This design was run with modified .lib files in place of the original ASAP7 PDK's. Gate delays, capacitances and power were changed (see the excerpt below), so these are not the results of the original ASAP7. The PDK's .lef, .gds and wire RC files are unchanged.

`src/rtl/ctrl_pkg.sv`:
```
// Shared decode definitions: RV32 opcodes, ALU/writeback encodings and the
// control bundle carried from decode into the ID/EX register.
package ctrl_pkg;

  localparam logic [6:0] OPC_OP     = 7'b0110011;
  localparam logic [6:0] OPC_OP_IMM = 7'b0010011;
  localparam logic [6:0] OPC_LOAD   = 7'b0000011;
  localparam logic [6:0] OPC_STORE  = 7'b0100011;
  localparam logic [6:0] OPC_BRANCH = 7'b1100011;
  localparam logic [6:0] OPC_JAL    = 7'b1101111;
  localparam logic [6:0] OPC_JALR   = 7'b1100111;
  localparam logic [6:0] OPC_LUI    = 7'b0110111;
  localparam logic [6:0] OPC_AUIPC  = 7'b0010111;

  typedef enum logic [4:0] {
    ALU_ADD  = 5'd0,  ALU_SLL  = 5'd1,  ALU_SLT    = 5'd2,  ALU_SLTU  = 5'd3,
    ALU_XOR  = 5'd4,  ALU_SRL  = 5'd5,  ALU_SRA    = 5'd6,  ALU_OR    = 5'd7,
    ALU_AND  = 5'd8,  ALU_SUB  = 5'd9,  ALU_MUL    = 5'd10, ALU_MULH  = 5'd11,
    ALU_MULHSU = 5'd12, ALU_MULHU = 5'd13, ALU_DIV = 5'd14, ALU_DIVU  = 5'd15,
    ALU_REM  = 5'd16, ALU_REMU = 5'd17
  } alu_op_e;

  typedef enum logic [1:0] {
    WB_ALU = 2'd0,
    WB_MEM = 2'd1,
    WB_PC4 = 2'd2
  } wb_sel_e;

  typedef struct packed {
    alu_op_e    alu_op;
    logic [2:0] mask;
    logic [2:0] br_type;
    logic       reg_wr;
    logic       sel_a;
    logic       sel_b;
    logic       rd_en;
    logic       wr_en;
    wb_sel_e    wb_sel;
    logic       is_jalr;
    logic       illegal;
    logic [4:0] rd_addr;
    logic [4:0] rs1_addr;
    logic [4:0] rs2_addr;
  } ctrl_t;

  // alt selects sub/sra, i.e. instruction[30] on the shared funct3 slots
  function automatic alu_op_e alu_from_f3(input logic [2:0] f3, input logic alt);
    case (f3)
      3'b000:  return alt ? ALU_SUB : ALU_ADD;
      3'b001:  return ALU_SLL;
      3'b010:  return ALU_SLT;
      3'b011:  return ALU_SLTU;
      3'b100:  return ALU_XOR;
      3'b101:  return alt ? ALU_SRA : ALU_SRL;
      3'b110:  return ALU_OR;
      default: return ALU_AND;
    endcase
  endfunction

  function automatic logic is_load(input ctrl_t c);
    return c.rd_en;
  endfunction

  function automatic logic is_div(input ctrl_t c);
    return (c.alu_op >= ALU_DIV) && (c.alu_op <= ALU_REMU);
  endfunction

endpackage

```
`src/rtl/decode_ctrl_pipe_if.sv`:
```
// Handshake and decoded-control bundle between fetch, the decode pipe and execute.
interface decode_ctrl_pipe_if #(parameter int ALU_OP_W = 5) ();
  logic                in_valid;
  logic                in_ready;
  logic [31:0]         instruction;
  logic                flush;
  logic                out_valid;
  logic                out_ready;
  logic [ALU_OP_W-1:0] alu_op;
  logic [2:0]          mask;
  logic [2:0]          br_type;
  logic                reg_wr;
  logic                sel_A;
  logic                sel_B;
  logic                rd_en;
  logic                wr_en;
  logic [1:0]          wb_sel;
  logic                is_jalr;
  logic [4:0]          rd_addr;
  logic [4:0]          rs1_addr;
  logic [4:0]          rs2_addr;
  logic                illegal;

  modport master (
    output in_valid, instruction, flush, out_ready,
    input  in_ready, out_valid, alu_op, mask, br_type, reg_wr, sel_A, sel_B,
           rd_en, wr_en, wb_sel, is_jalr, rd_addr, rs1_addr, rs2_addr, illegal
  );

  modport slave (
    input  in_valid, instruction, flush, out_ready,
    output in_ready, out_valid, alu_op, mask, br_type, reg_wr, sel_A, sel_B,
           rd_en, wr_en, wb_sel, is_jalr, rd_addr, rs1_addr, rs2_addr, illegal
  );
endinterface

```
`src/rtl/ctrl_decode.sv`:
```
// Combinational RV32I(+M) decoder producing the control bundle and the
// source-register usage flags needed for load-use detection.
module ctrl_decode
  import ctrl_pkg::*;
#(
  parameter bit EN_M = 1'b1
) (
  input  logic [31:0] instr_i,
  output ctrl_t       ctrl_o,
  output logic        uses_rs1_o,
  output logic        uses_rs2_o
);

  logic [6:0] opc_s;
  logic [6:0] f7_s;
  logic [2:0] f3_s;
  ctrl_t      raw_s;
  logic       ill_s;
  logic       u1_s;
  logic       u2_s;

  assign opc_s = instr_i[6:0];
  assign f3_s  = instr_i[14:12];
  assign f7_s  = instr_i[31:25];

  // Per-opcode decode before the illegal override
  always_comb begin
    raw_s          = '0;
    ill_s          = 1'b0;
    u1_s           = 1'b0;
    u2_s           = 1'b0;
    raw_s.rd_addr  = instr_i[11:7];
    raw_s.rs1_addr = instr_i[19:15];
    raw_s.rs2_addr = instr_i[24:20];
    case (opc_s)
      OPC_OP: begin
        raw_s.reg_wr = 1'b1;
        raw_s.sel_a  = 1'b1;
        u1_s         = 1'b1;
        u2_s         = 1'b1;
        if (f7_s == 7'b0000000) begin
          raw_s.alu_op = alu_from_f3(f3_s, 1'b0);
        end else if (f7_s == 7'b0100000 && (f3_s == 3'b000 || f3_s == 3'b101)) begin
          raw_s.alu_op = alu_from_f3(f3_s, 1'b1);
        end else if (f7_s == 7'b0000001 && EN_M) begin
          raw_s.alu_op = alu_op_e'(5'd10 + {2'b00, f3_s});
        end else begin
          ill_s = 1'b1;
        end
      end
      OPC_OP_IMM: begin
        raw_s.reg_wr = 1'b1;
        raw_s.sel_a  = 1'b1;
        raw_s.sel_b  = 1'b1;
        u1_s         = 1'b1;
        if (f3_s == 3'b001) begin
          raw_s.alu_op = ALU_SLL;
          ill_s        = (f7_s != 7'b0000000);
        end else if (f3_s == 3'b101) begin
          raw_s.alu_op = instr_i[30] ? ALU_SRA : ALU_SRL;
          ill_s        = (f7_s != 7'b0000000) && (f7_s != 7'b0100000);
        end else begin
          raw_s.alu_op = alu_from_f3(f3_s, 1'b0);
        end
      end
      OPC_LOAD: begin
        raw_s.reg_wr = 1'b1;
        raw_s.sel_a  = 1'b1;
        raw_s.sel_b  = 1'b1;
        raw_s.rd_en  = 1'b1;
        raw_s.wb_sel = WB_MEM;
        raw_s.mask   = f3_s;
        u1_s         = 1'b1;
        ill_s        = (f3_s == 3'b011) || (f3_s == 3'b110) || (f3_s == 3'b111);
      end
      OPC_STORE: begin
        raw_s.wr_en = 1'b1;
        raw_s.sel_a = 1'b1;
        raw_s.sel_b = 1'b1;
        raw_s.mask  = f3_s;
        u1_s        = 1'b1;
        u2_s        = 1'b1;
        ill_s       = f3_s[2] || (f3_s == 3'b011);
      end
      OPC_BRANCH: begin
        raw_s.br_type = f3_s;
        raw_s.sel_b   = 1'b1;
        u1_s          = 1'b1;
        u2_s          = 1'b1;
        ill_s         = (f3_s == 3'b010) || (f3_s == 3'b011);
      end
      OPC_JAL: begin
        raw_s.reg_wr = 1'b1;
        raw_s.sel_b  = 1'b1;
        raw_s.wb_sel = WB_PC4;
      end
      OPC_JALR: begin
        raw_s.reg_wr  = 1'b1;
        raw_s.sel_a   = 1'b1;
        raw_s.sel_b   = 1'b1;
        raw_s.wb_sel  = WB_PC4;
        raw_s.is_jalr = 1'b1;
        u1_s          = 1'b1;
        ill_s         = (f3_s != 3'b000);
      end
      // LUI: sel_A=1 with execute forcing operand A to zero
      OPC_LUI: begin
        raw_s.reg_wr = 1'b1;
        raw_s.sel_a  = 1'b1;
        raw_s.sel_b  = 1'b1;
      end
      OPC_AUIPC: begin
        raw_s.reg_wr = 1'b1;
        raw_s.sel_b  = 1'b1;
      end
      default: begin
        ill_s = 1'b1;
      end
    endcase
  end

  // Illegal encodings keep only their register fields and the flag
  always_comb begin
    ctrl_o     = raw_s;
    uses_rs1_o = u1_s;
    uses_rs2_o = u2_s;
    if (ill_s) begin
      ctrl_o          = '0;
      ctrl_o.illegal  = 1'b1;
      ctrl_o.rd_addr  = raw_s.rd_addr;
      ctrl_o.rs1_addr = raw_s.rs1_addr;
      ctrl_o.rs2_addr = raw_s.rs2_addr;
      uses_rs1_o      = 1'b0;
      uses_rs2_o      = 1'b0;
    end else begin
      ctrl_o.illegal = 1'b0;
    end
  end

endmodule

```
`src/rtl/decode_ctrl_pipe.sv`:
```
// Registered decode stage: ID/EX output register with valid/ready flow control,
// load-use bubble insertion, multicycle-divide issue block and branch flush.
module decode_ctrl_pipe
  import ctrl_pkg::*;
#(
  parameter bit EN_M        = 1'b1,
  parameter int DIV_LATENCY = 8,
  parameter int ALU_OP_W    = 5
) (
  input  logic              clk,
  input  logic              reset_n,
  decode_ctrl_pipe_if.slave bus
);

  localparam int CNT_W = (DIV_LATENCY > 1) ? $clog2(DIV_LATENCY) : 1;

  ctrl_t            dec_s;
  logic             uses_rs1_s;
  logic             uses_rs2_s;
  ctrl_t            out_q, out_d;
  logic             valid_q, valid_d;
  logic [CNT_W-1:0] div_q, div_d;
  logic             hazard_s;
  logic             in_ready_s;
  logic             accept_s;
  logic             xfer_s;

  ctrl_decode #(.EN_M(EN_M)) u_dec (
    .instr_i    (bus.instruction),
    .ctrl_o     (dec_s),
    .uses_rs1_o (uses_rs1_s),
    .uses_rs2_o (uses_rs2_s)
  );

  assign hazard_s = valid_q && is_load(out_q) && (out_q.rd_addr != 5'd0) &&
                    ((uses_rs1_s && dec_s.rs1_addr == out_q.rd_addr) ||
                     (uses_rs2_s && dec_s.rs2_addr == out_q.rd_addr));

  assign in_ready_s = reset_n && (!valid_q || bus.out_ready) && !hazard_s &&
                      (div_q == '0) && !bus.flush;
  assign accept_s   = bus.in_valid && in_ready_s;
  // The held instruction is the one a flush kills, so it never counts as issued
  assign xfer_s     = valid_q && bus.out_ready && !bus.flush;

  // Output register and divide counter next state
  always_comb begin
    out_d   = out_q;
    valid_d = valid_q;
    div_d   = div_q;
    if (bus.flush) begin
      out_d   = '0;
      valid_d = 1'b0;
    end else if (accept_s) begin
      out_d   = dec_s;
      valid_d = 1'b1;
    end else if (xfer_s) begin
      out_d   = '0;
      valid_d = 1'b0;
    end else begin
      out_d   = out_q;
    end
    if (xfer_s && is_div(out_q)) begin
      div_d = CNT_W'(DIV_LATENCY - 1);
    end else if (div_q != '0) begin
      div_d = div_q - CNT_W'(1);
    end else begin
      div_d = div_q;
    end
  end

  // State registers
  always_ff @(posedge clk or negedge reset_n) begin
    if (!reset_n) begin
      out_q   <= '0;
      valid_q <= 1'b0;
      div_q   <= '0;
    end else begin
      out_q   <= out_d;
      valid_q <= valid_d;
      div_q   <= div_d;
    end
  end

  assign bus.in_ready  = in_ready_s;
  assign bus.out_valid = valid_q;
  assign bus.alu_op    = ALU_OP_W'(out_q.alu_op);
  assign bus.mask      = out_q.mask;
  assign bus.br_type   = out_q.br_type;
  assign bus.reg_wr    = out_q.reg_wr;
  assign bus.sel_A     = out_q.sel_a;
  assign bus.sel_B     = out_q.sel_b;
  assign bus.rd_en     = out_q.rd_en;
  assign bus.wr_en     = out_q.wr_en;
  assign bus.wb_sel    = out_q.wb_sel;
  assign bus.is_jalr   = out_q.is_jalr;
  assign bus.rd_addr   = out_q.rd_addr;
  assign bus.rs1_addr  = out_q.rs1_addr;
  assign bus.rs2_addr  = out_q.rs2_addr;
  assign bus.illegal   = out_q.illegal;

endmodule

```
`src/flat_wrapper.sv`:
```
// flat-port wrapper written by rule: the top's interface ports become plain ports
module decode_ctrl_pipe_flat import ctrl_pkg::*;
#(
  parameter bit EN_M        = 1'b1,
  parameter int DIV_LATENCY = 8,
  parameter int ALU_OP_W    = 5
)
  (clk, reset_n, bus_in_valid, bus_instruction, bus_flush, bus_out_ready, bus_in_ready, bus_out_valid, bus_alu_op, bus_mask, bus_br_type, bus_reg_wr, bus_sel_A, bus_sel_B, bus_rd_en, bus_wr_en, bus_wb_sel, bus_is_jalr, bus_rd_addr, bus_rs1_addr, bus_rs2_addr, bus_illegal);
  decode_ctrl_pipe_if #(.ALU_OP_W(ALU_OP_W)) bus_i ();
  input  logic clk;
  input  logic reset_n;
  input wire logic [$bits(bus_i.in_valid)-1:0] bus_in_valid;
  input wire logic [$bits(bus_i.instruction)-1:0] bus_instruction;
  input wire logic [$bits(bus_i.flush)-1:0] bus_flush;
  input wire logic [$bits(bus_i.out_ready)-1:0] bus_out_ready;
  output wire logic [$bits(bus_i.in_ready)-1:0] bus_in_ready;
  output wire logic [$bits(bus_i.out_valid)-1:0] bus_out_valid;
  output wire logic [$bits(bus_i.alu_op)-1:0] bus_alu_op;
  output wire logic [$bits(bus_i.mask)-1:0] bus_mask;
  output wire logic [$bits(bus_i.br_type)-1:0] bus_br_type;
  output wire logic [$bits(bus_i.reg_wr)-1:0] bus_reg_wr;
  output wire logic [$bits(bus_i.sel_A)-1:0] bus_sel_A;
  output wire logic [$bits(bus_i.sel_B)-1:0] bus_sel_B;
  output wire logic [$bits(bus_i.rd_en)-1:0] bus_rd_en;
  output wire logic [$bits(bus_i.wr_en)-1:0] bus_wr_en;
  output wire logic [$bits(bus_i.wb_sel)-1:0] bus_wb_sel;
  output wire logic [$bits(bus_i.is_jalr)-1:0] bus_is_jalr;
  output wire logic [$bits(bus_i.rd_addr)-1:0] bus_rd_addr;
  output wire logic [$bits(bus_i.rs1_addr)-1:0] bus_rs1_addr;
  output wire logic [$bits(bus_i.rs2_addr)-1:0] bus_rs2_addr;
  output wire logic [$bits(bus_i.illegal)-1:0] bus_illegal;
  assign bus_i.in_valid = bus_in_valid;
  assign bus_i.instruction = bus_instruction;
  assign bus_i.flush = bus_flush;
  assign bus_i.out_ready = bus_out_ready;
  assign bus_in_ready = bus_i.in_ready;
  assign bus_out_valid = bus_i.out_valid;
  assign bus_alu_op = bus_i.alu_op;
  assign bus_mask = bus_i.mask;
  assign bus_br_type = bus_i.br_type;
  assign bus_reg_wr = bus_i.reg_wr;
  assign bus_sel_A = bus_i.sel_A;
  assign bus_sel_B = bus_i.sel_B;
  assign bus_rd_en = bus_i.rd_en;
  assign bus_wr_en = bus_i.wr_en;
  assign bus_wb_sel = bus_i.wb_sel;
  assign bus_is_jalr = bus_i.is_jalr;
  assign bus_rd_addr = bus_i.rd_addr;
  assign bus_rs1_addr = bus_i.rs1_addr;
  assign bus_rs2_addr = bus_i.rs2_addr;
  assign bus_illegal = bus_i.illegal;
  decode_ctrl_pipe #(.EN_M(EN_M), .DIV_LATENCY(DIV_LATENCY), .ALU_OP_W(ALU_OP_W)) u_core (.clk(clk), .reset_n(reset_n), .bus(bus_i));
endmodule
```
`config.mk`:
```
export PLATFORM = asap7
export DESIGN_NAME = decode_ctrl_pipe_flat
export DESIGN_NICKNAME = d
export VERILOG_FILES = /design/src/rtl/ctrl_pkg.sv /design/src/rtl/decode_ctrl_pipe_if.sv /design/src/rtl/ctrl_decode.sv /design/src/rtl/decode_ctrl_pipe.sv /design/src/flat_wrapper.sv
export SDC_FILE = /design/constraint.sdc
export NUM_CORES = 1
export LEC_CHECK = 0
export ABC_CLOCK_PERIOD_IN_PS = 915
export BUFFER_PORTS_ARGS = -buffer_cell BUFx2_ASAP7_75t_R
export CORE_MARGIN = 1.5
export CORE_UTILIZATION = 40
export CORNER = WC
export CTS_CLUSTER_DIAMETER = 20
export DETAILED_ROUTE_END_ITERATION = 10
export SLEW_MARGIN = 20
export SYNTH_ARGS = -nofsm -noshare
export SYNTH_HDL_FRONTEND = slang
export SYNTH_SLANG_ARGS = --single-unit
export WC_NLDM_LIB_FILES = /design/modified/asap7sc7p5t_AO_RVT_SS_nldm_211120.lib /design/modified/asap7sc7p5t_INVBUF_RVT_SS_nldm_220122.lib /design/modified/asap7sc7p5t_OA_RVT_SS_nldm_211120.lib /design/modified/asap7sc7p5t_SIMPLE_RVT_SS_nldm_211120.lib /design/modified/asap7sc7p5t_SEQ_RVT_SS_nldm_220123.lib
```
`constraint.sdc`:
```
# times in ps, capacitances in fF
create_clock -name clk -period 915 [get_ports clk]
set_input_delay 45.75 -clock clk [delete_from_list [all_inputs] [get_ports clk]]
set_output_delay 45.75 -clock clk [all_outputs]
set_load 0.5 [all_outputs]
```
`asap7_excerpts/config.mk`:
```
# Excerpt of asap7/config.mk
# The design's config.mk overrides what is set with ?=.
export DONT_USE_CELLS          = *x1p*_ASAP7* *xp*_ASAP7*
export DONT_USE_CELLS          += SDF* ICG*
export IO_PLACER_H             ?= M4
export IO_PLACER_V             ?= M5
export PLACE_DENSITY ?= 0.60
export MIN_ROUTING_LAYER       ?= M2
export MIN_CLK_ROUTING_LAYER   ?= M4
export MAX_ROUTING_LAYER       ?= M7
```
`asap7_excerpts/tech.lef`:
```
# Excerpt of asap7/lef/asap7_tech_1x_201209.lef
LAYER M2
  TYPE ROUTING ;
  DIRECTION HORIZONTAL ;
  WIDTH 0.018 ;
  PITCH 0.045 0.036 ;
END M2
LAYER M3
  TYPE ROUTING ;
  DIRECTION VERTICAL ;
  PITCH 0.036 ;
  WIDTH 0.018 ;
END M3
LAYER M4
  TYPE ROUTING ;
  DIRECTION HORIZONTAL ;
  PITCH 0.048 ;
  WIDTH 0.024 ;
END M4
LAYER M5
  TYPE ROUTING ;
  DIRECTION VERTICAL ;
  PITCH 0.048 ;
  WIDTH 0.024 ;
END M5
LAYER M6
  TYPE ROUTING ;
  DIRECTION HORIZONTAL ;
  PITCH 0.064 ;
  WIDTH 0.032 ;
END M6
LAYER M7
  TYPE ROUTING ;
  DIRECTION VERTICAL ;
  PITCH 0.064 ;
  WIDTH 0.032 ;
  TYPE ROUTING ;
  DIRECTION VERTICAL ;
END M7
# Excerpt of asap7/lef/asap7sc7p5t_28_R_1x_220121a.lef
SITE asap7sc7p5t
  CLASS CORE ;
  SIZE 0.054 BY 0.270 ;
END asap7sc7p5t
```
`asap7_excerpts/setRC.tcl`:
```
# Excerpt of asap7/setRC.tcl
# Resistance in kohm and capacitance in fF, per um of wire. Final timing uses extracted values instead.
set_layer_rc -layer M2 -resistance 4.62311E-02 -capacitance 1.84542E-01
set_layer_rc -layer M3 -resistance 3.63251E-02 -capacitance 1.53955E-01
set_layer_rc -layer M4 -resistance 2.03083E-02 -capacitance 1.89434E-01
set_layer_rc -layer M5 -resistance 1.93005E-02 -capacitance 1.71593E-01
set_layer_rc -layer M6 -resistance 1.18619E-02 -capacitance 1.76146E-01
set_layer_rc -layer M7 -resistance 1.25311E-02 -capacitance 1.47030E-01
set_wire_rc -signal -resistance 3.23151E-02 -capacitance 1.73323E-01
set_wire_rc -clock -resistance 5.13971E-02 -capacitance 1.44549E-01
```
`asap7_excerpts/modified/cells.lib`:
```
/* Modified .lib (not the original ASAP7 values) */
/* An excerpt, not the whole library; the values are the modified ones that the flow read. Cells:
   for some kinds of gate, the type with the most total area after synthesis. It also covers part of
   the worst setup path after layout. Delay tables are given for some arcs of that path, cut to the
   rows and columns near its slews and loads. The other tables are samples, cut to their first index
   points. All files have the units and conditions of the first. Other cells, attributes and tables
   are omitted. */
/* /design/modified/asap7sc7p5t_AO_RVT_SS_nldm_211120.lib (modified) */
library (asap7sc7p5t_AO_RVT_SS_nldm_211120) {
  delay_model : table_lookup;
  capacitive_load_unit (1,ff);
  leakage_power_unit : "1pW";
  time_unit : "1ps";
  voltage_unit : "1V";
  nom_voltage : 0.63;
  lu_table_template (delay_template_7x7_x1) {
    variable_1 : input_net_transition;
    variable_2 : total_output_net_capacitance;
  }
  cell (AO21x1_ASAP7_75t_R) {
    area : 0.08748;
    leakage_power () {
      value : 3302.83;
    }
    pin (Y) {
      direction : output;
      function : "(A1 * A2) + (B)";
      timing () {
        related_pin : "A1";
        timing_sense : positive_unate;
        timing_type : combinational;
        cell_rise (delay_template_7x7_x1) {
          index_1 ("5, 10, 20");
          index_2 ("0.72, 1.44, 2.88");
          values ( \
            "21.0961, 25.5853, 33.856", \
            "22.1757, 26.6675, 34.937", \
            "24.2637, 28.7262, 36.9984" \
          );
        }
      }
    }
    pin (A1) {
      direction : input;
      capacitance : 0.601972;
      rise_capacitance : 0.601972;
      fall_capacitance : 0.59326;
    }
    pin (A2) {
      direction : input;
      capacitance : 0.618055;
      rise_capacitance : 0.617776;
      fall_capacitance : 0.618055;
    }
    pin (B) {
      direction : input;
      capacitance : 0.619095;
      rise_capacitance : 0.614649;
      fall_capacitance : 0.619095;
    }
  }
}
/* /design/modified/asap7sc7p5t_INVBUF_RVT_SS_nldm_220122.lib (modified) */
library (asap7sc7p5t_INVBUF_RVT_SS_nldm_211120) {
  lu_table_template (delay_template_7x7_x1) {
    variable_1 : input_net_transition;
    variable_2 : total_output_net_capacitance;
  }
  power_lut_template (power_template_7x7_x1) {
    variable_1 : input_transition_time;
    variable_2 : total_output_net_capacitance;
  }
  cell (BUFx2_ASAP7_75t_R) {
    area : 0.0729;
    leakage_power () {
      value : 2828.85;
    }
    pin (Y) {
      direction : output;
      function : "A";
      timing () {
        related_pin : "A";
        timing_sense : positive_unate;
        timing_type : combinational;
        cell_fall (delay_template_7x7_x1) {
          index_1 ("5, 10, 20, 40");
          index_2 ("1.44, 2.88");
          values ( \
            "29.0747, 33.9542", \
            "30.8093, 35.6731", \
            "34.6063, 39.4873", \
            "41.9887, 46.8778" \
          );
        }
      }
    }
    pin (A) {
      direction : input;
      capacitance : 0.521695;
      rise_capacitance : 0.521695;
      fall_capacitance : 0.521566;
    }
  }
  cell (INVx1_ASAP7_75t_R) {
    area : 0.04374;
    leakage_power () {
      value : 947.592;
    }
    pin (Y) {
      direction : output;
      function : "!A";
      timing () {
        related_pin : "A";
        timing_sense : negative_unate;
        timing_type : combinational;
        cell_rise (delay_template_7x7_x1) {
          index_1 ("5, 10");
          index_2 ("0.72, 1.44");
          values ( \
            "13.1156, 19.3028", \
            "15.4513, 21.6811" \
          );
        }
      }
      internal_power () {
        related_pin : "A";
        rise_power (power_template_7x7_x1) {
          index_1 ("5, 10");
          index_2 ("0.72, 1.44");
          values ( \
            "0.11793, 0.119751", \
            "0.114559, 0.117154" \
          );
        }
      }
    }
    pin (A) {
      direction : input;
      capacitance : 0.532465;
      rise_capacitance : 0.532465;
      fall_capacitance : 0.531863;
    }
  }
}
/* /design/modified/asap7sc7p5t_OA_RVT_SS_nldm_211120.lib (modified) */
library (asap7sc7p5t_OA_RVT_SS_nldm_211120) {
  lu_table_template (delay_template_7x7_x1) {
    variable_1 : input_net_transition;
    variable_2 : total_output_net_capacitance;
  }
  cell (OA211x2_ASAP7_75t_R) {
    area : 0.11664;
    pin (Y) {
      direction : output;
      function : "(A1 * B * C) + (A2 * B * C)";
      timing () {
        related_pin : "A1";
        timing_sense : positive_unate;
        timing_type : combinational;
        cell_fall (delay_template_7x7_x1) {
          index_1 ("40, 80");
          index_2 ("1.44, 2.88");
          values ( \
            "73.9519, 81.8851", \
            "85.7555, 93.7648" \
          );
        }
      }
    }
    pin (A1) {
      direction : input;
      capacitance : 0.438942;
      rise_capacitance : 0.436552;
      fall_capacitance : 0.438942;
    }
    pin (A2) {
      direction : input;
      capacitance : 0.466961;
      rise_capacitance : 0.466961;
      fall_capacitance : 0.466524;
    }
    pin (B) {
      direction : input;
      capacitance : 0.353994;
      rise_capacitance : 0.353994;
      fall_capacitance : 0.349137;
    }
    pin (C) {
      direction : input;
      capacitance : 0.363901;
      rise_capacitance : 0.363901;
      fall_capacitance : 0.357221;
    }
  }
  cell (OAI22x1_ASAP7_75t_R) {
    area : 0.1458;
    leakage_power () {
      value : 4673.71;
    }
    pin (Y) {
      direction : output;
      function : "(!A1 * !A2) + (!B1 * !B2)";
    }
    pin (A1) {
      direction : input;
      capacitance : 0.956782;
      rise_capacitance : 0.949143;
      fall_capacitance : 0.956782;
    }
    pin (A2) {
      direction : input;
      capacitance : 1.09105;
      rise_capacitance : 1.09105;
      fall_capacitance : 1.0891;
    }
    pin (B1) {
      direction : input;
      capacitance : 0.873169;
      rise_capacitance : 0.873169;
      fall_capacitance : 0.870736;
    }
    pin (B2) {
      direction : input;
      capacitance : 1.00732;
      rise_capacitance : 1.00732;
      fall_capacitance : 0.996607;
    }
  }
}
/* /design/modified/asap7sc7p5t_SIMPLE_RVT_SS_nldm_211120.lib (modified) */
library (asap7sc7p5t_SIMPLE_RVT_SS_nldm_211120) {
  lu_table_template (delay_template_7x7_x1) {
    variable_1 : input_net_transition;
    variable_2 : total_output_net_capacitance;
  }
  power_lut_template (power_template_7x7_x1) {
    variable_1 : input_transition_time;
    variable_2 : total_output_net_capacitance;
  }
  cell (AND2x2_ASAP7_75t_R) {
    area : 0.08748;
    pin (Y) {
      direction : output;
      function : "(A * B)";
      timing () {
        related_pin : "B";
        timing_sense : positive_unate;
        timing_type : combinational;
        cell_fall (delay_template_7x7_x1) {
          index_1 ("40, 80");
          index_2 ("1.44, 2.88");
          values ( \
            "35.5915, 39.6063", \
            "45.2845, 49.668" \
          );
        }
      }
    }
    pin (A) {
      direction : input;
      capacitance : 0.447496;
      rise_capacitance : 0.447496;
      fall_capacitance : 0.437154;
    }
    pin (B) {
      direction : input;
      capacitance : 0.490388;
      rise_capacitance : 0.489888;
      fall_capacitance : 0.490388;
    }
  }
  cell (AND3x1_ASAP7_75t_R) {
    area : 0.08748;
    leakage_power () {
      value : 2050.61;
    }
    pin (Y) {
      direction : output;
      function : "(A * B * C)";
      internal_power () {
        related_pin : "C";
        rise_power (power_template_7x7_x1) {
          index_1 ("5, 10, 20");
          index_2 ("0.72, 1.44, 2.88");
          values ( \
            "0.104195, 0.108067, 0.112048", \
            "0.101708, 0.105494, 0.109471", \
            "0.0982442, 0.10179, 0.105682" \
          );
        }
      }
    }
    pin (A) {
      direction : input;
      capacitance : 0.548668;
      rise_capacitance : 0.547046;
      fall_capacitance : 0.548668;
    }
    pin (B) {
      direction : input;
      capacitance : 0.511133;
      rise_capacitance : 0.511133;
      fall_capacitance : 0.501984;
    }
    pin (C) {
      direction : input;
      capacitance : 0.510343;
      rise_capacitance : 0.510343;
      fall_capacitance : 0.499426;
    }
  }
  cell (NAND2x1_ASAP7_75t_R) {
    area : 0.08748;
    leakage_power () {
      value : 2886.32;
    }
    pin (Y) {
      direction : output;
      function : "(!A) + (!B)";
      timing () {
        related_pin : "A";
        timing_sense : negative_unate;
        timing_type : combinational;
        cell_rise (delay_template_7x7_x1) {
          index_1 ("5, 10");
          index_2 ("0.72, 1.44");
          values ( \
            "14.4924, 19.0877", \
            "16.0842, 20.719" \
          );
        }
      }
    }
    pin (A) {
      direction : input;
      capacitance : 1.00814;
      rise_capacitance : 1.00814;
      fall_capacitance : 0.972738;
    }
    pin (B) {
      direction : input;
      capacitance : 1.00764;
      rise_capacitance : 1.00754;
      fall_capacitance : 1.00764;
    }
  }
  cell (NOR2x1_ASAP7_75t_R) {
    area : 0.08748;
    leakage_power () {
      value : 1988.22;
    }
    pin (Y) {
      direction : output;
      function : "(!A * !B)";
      timing () {
        related_pin : "A";
        timing_sense : negative_unate;
        timing_type : combinational;
        cell_rise (delay_template_7x7_x1) {
          index_1 ("5, 10");
          index_2 ("0.72, 1.44");
          values ( \
            "14.363, 19.1526", \
            "16.0441, 20.8692" \
          );
        }
      }
    }
    pin (A) {
      direction : input;
      capacitance : 1.23167;
      rise_capacitance : 1.19615;
      fall_capacitance : 1.23167;
    }
    pin (B) {
      direction : input;
      capacitance : 1.25191;
      rise_capacitance : 1.25191;
      fall_capacitance : 1.24965;
    }
  }
  cell (OR3x1_ASAP7_75t_R) {
    area : 0.08748;
    pin (Y) {
      direction : output;
      function : "(A) + (B) + (C)";
      timing () {
        related_pin : "B";
        timing_sense : positive_unate;
        timing_type : combinational;
        cell_fall (delay_template_7x7_x1) {
          index_1 ("40, 80, 160, 320");
          index_2 ("0.72, 1.44, 2.88");
          values ( \
            "75.4574, 83.8147, 97.3896", \
            "86.7805, 95.4735, 109.534", \
            "103.082, 112.215, 126.755", \
            "127.601, 137.521, 152.93" \
          );
        }
      }
    }
    pin (A) {
      direction : input;
      capacitance : 0.702949;
      rise_capacitance : 0.702949;
      fall_capacitance : 0.702002;
    }
    pin (B) {
      direction : input;
      capacitance : 0.653956;
      rise_capacitance : 0.645516;
      fall_capacitance : 0.653956;
    }
    pin (C) {
      direction : input;
      capacitance : 0.654623;
      rise_capacitance : 0.643187;
      fall_capacitance : 0.654623;
    }
  }
  cell (OR4x1_ASAP7_75t_R) {
    area : 0.10206;
    leakage_power () {
      value : 2189.85;
    }
    pin (Y) {
      direction : output;
      function : "(A) + (B) + (C) + (D)";
      timing () {
        related_pin : "D";
        timing_sense : positive_unate;
        timing_type : combinational;
        cell_fall (delay_template_7x7_x1) {
          index_1 ("20, 40");
          index_2 ("2.88, 5.76");
          values ( \
            "114.938, 140.186", \
            "119.749, 144.996" \
          );
        }
      }
    }
    pin (A) {
      direction : input;
      capacitance : 0.709105;
      rise_capacitance : 0.709105;
      fall_capacitance : 0.705498;
    }
    pin (B) {
      direction : input;
      capacitance : 0.652646;
      rise_capacitance : 0.644456;
      fall_capacitance : 0.652646;
    }
    pin (C) {
      direction : input;
      capacitance : 0.647492;
      rise_capacitance : 0.637372;
      fall_capacitance : 0.647492;
    }
    pin (D) {
      direction : input;
      capacitance : 0.671931;
      rise_capacitance : 0.659572;
      fall_capacitance : 0.671931;
    }
  }
  cell (OR5x1_ASAP7_75t_R) {
    area : 0.11664;
    pin (Y) {
      direction : output;
      function : "(A) + (B) + (C) + (D) + (E)";
      timing () {
        related_pin : "E";
        timing_sense : positive_unate;
        timing_type : combinational;
        cell_fall (delay_template_7x7_x1) {
          index_1 ("5, 10, 20");
          index_2 ("1.44, 2.88");
          values ( \
            "117.372, 134.276", \
            "119.133, 136.043", \
            "122, 138.876" \
          );
        }
      }
    }
    pin (A) {
      direction : input;
      capacitance : 0.618314;
      rise_capacitance : 0.618314;
      fall_capacitance : 0.615649;
    }
    pin (B) {
      direction : input;
      capacitance : 0.556466;
      rise_capacitance : 0.548484;
      fall_capacitance : 0.556466;
    }
    pin (C) {
      direction : input;
      capacitance : 0.554488;
      rise_capacitance : 0.544097;
      fall_capacitance : 0.554488;
    }
    pin (D) {
      direction : input;
      capacitance : 0.556127;
      rise_capacitance : 0.543887;
      fall_capacitance : 0.556127;
    }
    pin (E) {
      direction : input;
      capacitance : 0.603738;
      rise_capacitance : 0.590232;
      fall_capacitance : 0.603738;
    }
  }
  cell (TIEHIx1_ASAP7_75t_R) {
    area : 0.04374;
    leakage_power () {
      value : 1.61378;
    }
    pin (H) {
      direction : output;
      function : "1";
    }
  }
  cell (XOR2x2_ASAP7_75t_R) {
    area : 0.16038;
    leakage_power () {
      value : 9775.84;
    }
    pin (Y) {
      direction : output;
      function : "(A * !B) + (!A * B)";
      timing () {
        related_pin : "A";
        timing_sense : positive_unate;
        timing_type : combinational;
        when : "!B";
        cell_rise (delay_template_7x7_x1) {
          index_1 ("5, 10");
          index_2 ("1.44, 2.88, 5.76");
          values ( \
            "49.8908, 59.1123, 75.0009", \
            "52.0907, 61.2925, 77.1699" \
          );
        }
      }
    }
    pin (A) {
      direction : input;
      capacitance : 0.881145;
      rise_capacitance : 0.814847;
      fall_capacitance : 0.881145;
    }
    pin (B) {
      direction : input;
      capacitance : 0.937202;
      rise_capacitance : 0.937202;
      fall_capacitance : 0.928878;
    }
  }
}
/* /design/modified/asap7sc7p5t_SEQ_RVT_SS_nldm_220123.lib (modified) */
library (asap7sc7p5t_SEQ_RVT_SS_nldm_220123) {
  lu_table_template (delay_template_7x7) {
    variable_1 : input_net_transition;
    variable_2 : total_output_net_capacitance;
  }
  power_lut_template (passive_power_template_7x1) {
    variable_1 : input_transition_time;
  }
  cell (DFFASRHQNx1_ASAP7_75t_R) {
    area : 0.37908;
    leakage_power () {
      value : 9650.58;
    }
    pin (QN) {
      direction : output;
      function : "IQN";
      timing () {
        related_pin : "CLK";
        timing_sense : non_unate;
        timing_type : rising_edge;
        cell_rise (delay_template_7x7) {
          index_1 ("5, 10, 20");
          index_2 ("0.72, 1.44, 2.88");
          values ( \
            "79.1817, 87.719, 101.876", \
            "81.1158, 89.6685, 103.821", \
            "85.02, 93.5809, 107.735" \
          );
        }
      }
    }
    pin (CLK) {
      direction : input;
      capacitance : 0.559837;
      rise_capacitance : 0.559837;
      fall_capacitance : 0.559081;
      internal_power () {
        when : "(!D * !RESETN * !SETN * !QN)";
        rise_power (passive_power_template_7x1) {
          index_1 ("5, 10, 20");
          values ( \
            "0.252599, 0.250728, 0.247765" \
          );
        }
      }
    }
    pin (D) {
      direction : input;
      capacitance : 0.680876;
      rise_capacitance : 0.680876;
      fall_capacitance : 0.672984;
    }
    pin (RESETN) {
      direction : input;
      capacitance : 0.908192;
      rise_capacitance : 0.908192;
      fall_capacitance : 0.904375;
    }
    pin (SETN) {
      direction : input;
      capacitance : 1.32407;
      rise_capacitance : 1.32407;
      fall_capacitance : 1.32341;
    }
    ff (IQN,IQNN) {
      clear : "!SETN";
      clocked_on : "CLK";
      next_state : "!D";
      preset : "!RESETN";
    }
  }
}
```
The following results are with the modified .lib, not the original.
Use of the excerpt's cells after synthesis
Cells by type: DFFASRHQNx1 (number 38, area of all instances 14.405 um^2); AND3x1 (number 30, area of all instances 2.624 um^2); INVx1 (number 54, area of all instances 2.362 um^2); AO21x1 (number 25, area of all instances 2.187 um^2); OAI22x1 (number 15, area of all instances 2.187 um^2); XOR2x2 (number 12, area of all instances 1.925 um^2); NAND2x1 (number 18, area of all instances 1.575 um^2); OA211x2 (number 8, area of all instances 0.933 um^2); BUFx2 (number 12, area of all instances 0.875 um^2); AND2x2 (number 9, area of all instances 0.787 um^2); OR4x1 (number 5, area of all instances 0.510 um^2); OR3x1 (number 4, area of all instances 0.350 um^2); NOR2x1 (number 3, area of all instances 0.262 um^2); OR5x1 (number 1, area of all instances 0.117 um^2); TIEHIx1 (number 1, area of all instances 0.044 um^2); other types (14) (number 43, area of all instances 4.972 um^2); all cells (number 278, area of all instances 36.115 um^2).

Worst setup path after layout, arc by arc
Extracted parasitics: loads include the wires, and delays are computed at the effective capacitance, not at the whole load.

Path type: input -> output. Input arrival: 45.8 ps.

Arcs: BUFx2 (pins A->Y, edges fall->fall, wire delay to the input 0.0 ps, slew at the input 0.1 ps, fanout 1, load capacitance 0.67 fF, arc delay 24.7 ps); OR5x1 (pins E->Y, edges fall->fall, wire delay to the input 0.0 ps, slew at the input 11.6 ps, fanout 4, load capacitance 2.69 fF, arc delay 134.2 ps); OR2x2 (pins B->Y, edges fall->fall, wire delay to the input 0.1 ps, slew at the input 71.8 ps, fanout 5, load capacitance 3.48 fF, arc delay 90.7 ps); OA211x2 (pins A1->Y, edges fall->fall, wire delay to the input 0.3 ps, slew at the input 44.7 ps, fanout 1, load capacitance 0.69 fF, arc delay 71.2 ps); OR4x1 (pins D->Y, edges fall->fall, wire delay to the input 0.0 ps, slew at the input 26.5 ps, fanout 5, load capacitance 4.03 fF, arc delay 126.2 ps); OR3x1 (pins B->Y, edges fall->fall, wire delay to the input 0.7 ps, slew at the input 87.1 ps, fanout 2, load capacitance 1.51 fF, arc delay 97.5 ps); AND2x2 (pins B->Y, edges fall->fall, wire delay to the input 0.2 ps, slew at the input 43.1 ps, fanout 1, load capacitance 0.84 fF, arc delay 34.6 ps); BUFx2 (pins A->Y, edges fall->fall, wire delay to the input 0.1 ps, slew at the input 11.1 ps, fanout 1, load capacitance 0.66 fF, arc delay 28.6 ps).

Arrival time: 655.1 ps. Required time: 869.2 ps. Path slack: 214.2 ps.

The following results are with the modified .lib, not the original.
==> flow_metrics.env <==
export IMPL_cts_root_buf="BUFx2"
export IMPL_synth_warnings=1
export IMPL_worst_hold_slack_ps=15.93
export IMPL_synthAdderAreaFrac_pct=0
export IMPL_yosys_register_bits=38
export IMPL_tightest_slew_ps=238.5
export IMPL_routabilityCongestion=0.5296
export IMPL_finalHoldViolCount=0
export IMPL_yosys_area_share_simple_pct=22.12
export IMPL_max_freq_ghz=1.427
export IMPL_cts_buffers=5
export IMPL_tns_ps=0
export IMPL_routed_wl_um=883
export IMPL_arrival_ps=655
export IMPL_clkLatencyLatePin_ps=89
export IMPL_grt_pass1_wl_um=1401
export IMPL_grt_max_degree=24
export IMPL_worstSetupPathType="in -> out"
export IMPL_drv_slew=0
export IMPL_synthTopCellsByArea="DFFASRHQNx1 (40%), AND3x1 (7.3%), INVx1 (6.5%)"
export IMPL_max_vdd_ir_drop_mv=0.5405
export IMPL_post_cts_repair_setup_buffers=0
export IMPL_drive_gt1_share_pct=38.24
export IMPL_fin_nets=457
export IMPL_min_period_ps=700.8
export IMPL_cts_sinks=38
export IMPL_die_h_um=12.50
export IMPL_start_util_pct=41.63
export IMPL_drt_iter0_drc=87
export IMPL_vias=3094
export IMPL_power_per_cell_area_nw_per_um2=1617
export IMPL_area_delta_synth_final_pct=31.29
export IMPL_end_kind="primary output"
export IMPL_yosys_top_cells_count="INVx1 (54), DFFASRHQNx1 (38), AND3x1 (30), AO21x1 (25), NAND2x1 (18)"
export IMPL_yosysMostFrequentCell="INVx1"
export IMPL_ys_seq_area_share_pct=39.89
export IMPL_drt_pass1_iterations=2
export IMPL_finalSetupViolCount=0
export IMPL_relSlewSlack_pct=25.48
export IMPL_n_antenna_cell=0
export IMPL_async_flop_share_pct=100.0
export IMPL_synth_comb_area_leader="compound AO/OA/AOI/OAI gates"
export IMPL_route_detailed_drc=0
export IMPL_synth_xor_area_share_pct=5.773
export IMPL_finalCritPeriodShare_pct=76.59
export IMPL_die_area_um2=156.3
export IMPL_max_cap_viol_count=0
export IMPL_grt_overflow=0
export IMPL_synth_cell_types=29
export IMPL_io_pins=74
export IMPL_clk_pin_slew_worst_paths_ps=68
export IMPL_cts_tree="done"
export IMPL_synth_compound_area_share_pct=22.73
export IMPL_finClkSkew_ps=9.710
export IMPL_worstPathRequired_ps=869
export IMPL_ant_nets=0
export IMPL_n_fill_cell=523
export IMPL_netlist_instances=278
export IMPL_cts_buffer_depth=2
export IMPL_grt_pass1_vias=2826
export IMPL_yosysTopAreaCellShare_pct=39.89
export IMPL_die_x_um=12.50
export IMPL_grt_util_all_layers_pct=6.996
export IMPL_dp_hpwl_um=675.3
export IMPL_synth_cell_area_um2=36.12
export IMPL_core_um2=86.75
export IMPL_ys_flop_type="DFFASRHQNx1"
export IMPL_std_cell_rows=34
export IMPL_min_path_type="in -> reg"
export IMPL_vias_per_cell=6.327
export IMPL_rsz0062_at_grt="false"
export IMPL_htree_levels=2
export IMPL_status="finished, final reports clean"
export IMPL_portBuffers=73
export IMPL_cp_start_kind="input pin"
export IMPL_syn_area_per_cell_um2=0.1299
export IMPL_routedWlPerCell_um=1.806
export IMPL_critPathMaxFanout=5
export IMPL_netlist_top_cell_by_area="DFFASRHQNx1"
export IMPL_p_leak_uw=0.9090
## timing repair
action / 4_1_cts / 5_1_grt
gates resized for setup: 0 / 0
hold buffers: 25 / 10
hold endpoints to repair: 32 / 10
## power breakdown
group	leakage, uW	internal [uW]	switching (uW)
Sequential	0.170	27.6	0.494
Clock	0.0132	10.3	15.0
Combinational	0.726	12.0	10.4
## worst paths after layout
check | slack (ps) | start | depth (start not counted) | endpoint
max | 214 | bus_instruction[31] | 8 | bus_in_ready
min | 16 | bus_instruction[14] | 3 | u_core.bus.mask[2]$_DFFE_PN0P_
max reg2reg | 254 | u_core.bus.rd_addr[1]$_DFFE_PN0P_ | 6 | u_core.bus.wb_sel[1]$_DFFE_PN0P_
min reg2reg | 91 | u_core.bus.mask[1]$_DFFE_PN0P_ | 1 | u_core.bus.mask[1]$_DFFE_PN0P_
max in group asynchronous | 816 | reset_n | 3 | u_core.bus.mask[0]$_DFFE_PN0P_
min in group asynchronous | 23 | reset_n | 3 | u_core.bus.wb_sel[1]$_DFFE_PN0P_
## final cells by class
class / instances / area (um^2) / share of cell area (%)
clock inverter: 2 / 0.1166 / 0.2460
multi-input combinational: 172 / 18.28 / 38.56
tie: 38 / 1.662 / 3.506
inverter: 54 / 2.362 / 4.982
sequential: 38 / 14.41 / 30.38
timing repair buffer: 111 / 8.092 / 17.07
clock buffer: 6 / 0.5103 / 1.076
tap: 68 / 1.983 / 4.182
## cells by family after synthesis
| family | count (synthesis) |
|---|---|
| other cells | 1 |
| xor+xnor | 13 |
| compound gates | 72 |
| buf+inv | 67 |
| flops | 38 |
| simple gates | 87 |
## metrics by stage
step	instance area, um^2	power (uW)	worst slack (ps)	util, %	std cells
2_1_floorplan	37.73	42.89	236.7	-	315
3_5_place_dp	44.24	49.66	122.8	50.99	446
4_1_cts	46.69	76.27	213.6	53.82	479
5_1_grt	47.41	79.47	194.2	54.66	489
3_3_place_gp	44.24	49.66	130.2	50.99	446
6_report	47.41	76.67	214.2	54.66	489
## layout by cell type, fill, tap and decap left out, types with 9 or more instances in the layout
cell and instances:
AND4x1 9, BUFx2 116, TIEHIx1 38, DFFASRHQNx1 38, AND3x1 30, OAI22x1 15
INVx1 55, XOR2x2 12, AO21x1 25, AND2x2 9, NAND2x1 18
## per-layer routing
metal | GRT usage, % | wire [um]
M2 | 16.54 | 350
M4 | 2.293 | 86
M5 | 2.118 | 33
M3 | 13.22 | 413
M6 | 0 | 0
M7 | 0 | 0
## flip-flops by register name, indices dropped and copies added, names as in the netlist
signal and cells:
u_core.bus.mask 3, u_core.div_q 3, u_core.bus.wr_en 1, u_core.bus.illegal 1, u_core.bus.alu_op 5, u_core.bus.sel_B 1
u_core.bus.rd_en 1, u_core.bus.wb_sel 1, u_core.bus.reg_wr 1, u_core.bus.sel_A 1, u_core.bus.br_type 3, u_core.bus.is_jalr 1
u_core.bus.rd_addr 5, u_core.bus.rs2_addr 5, u_core.bus.out_valid 1, u_core.bus.rs1_addr 5
## worst max-delay path, cell delays in order
cell	delay, ps
BUFx2	25
OR5x1	134
OR2x2	91
OA211x2	71
OR4x1	126
OR3x1	98
AND2x2	35
BUFx2	29
Power figures use the tool's default switching activity.
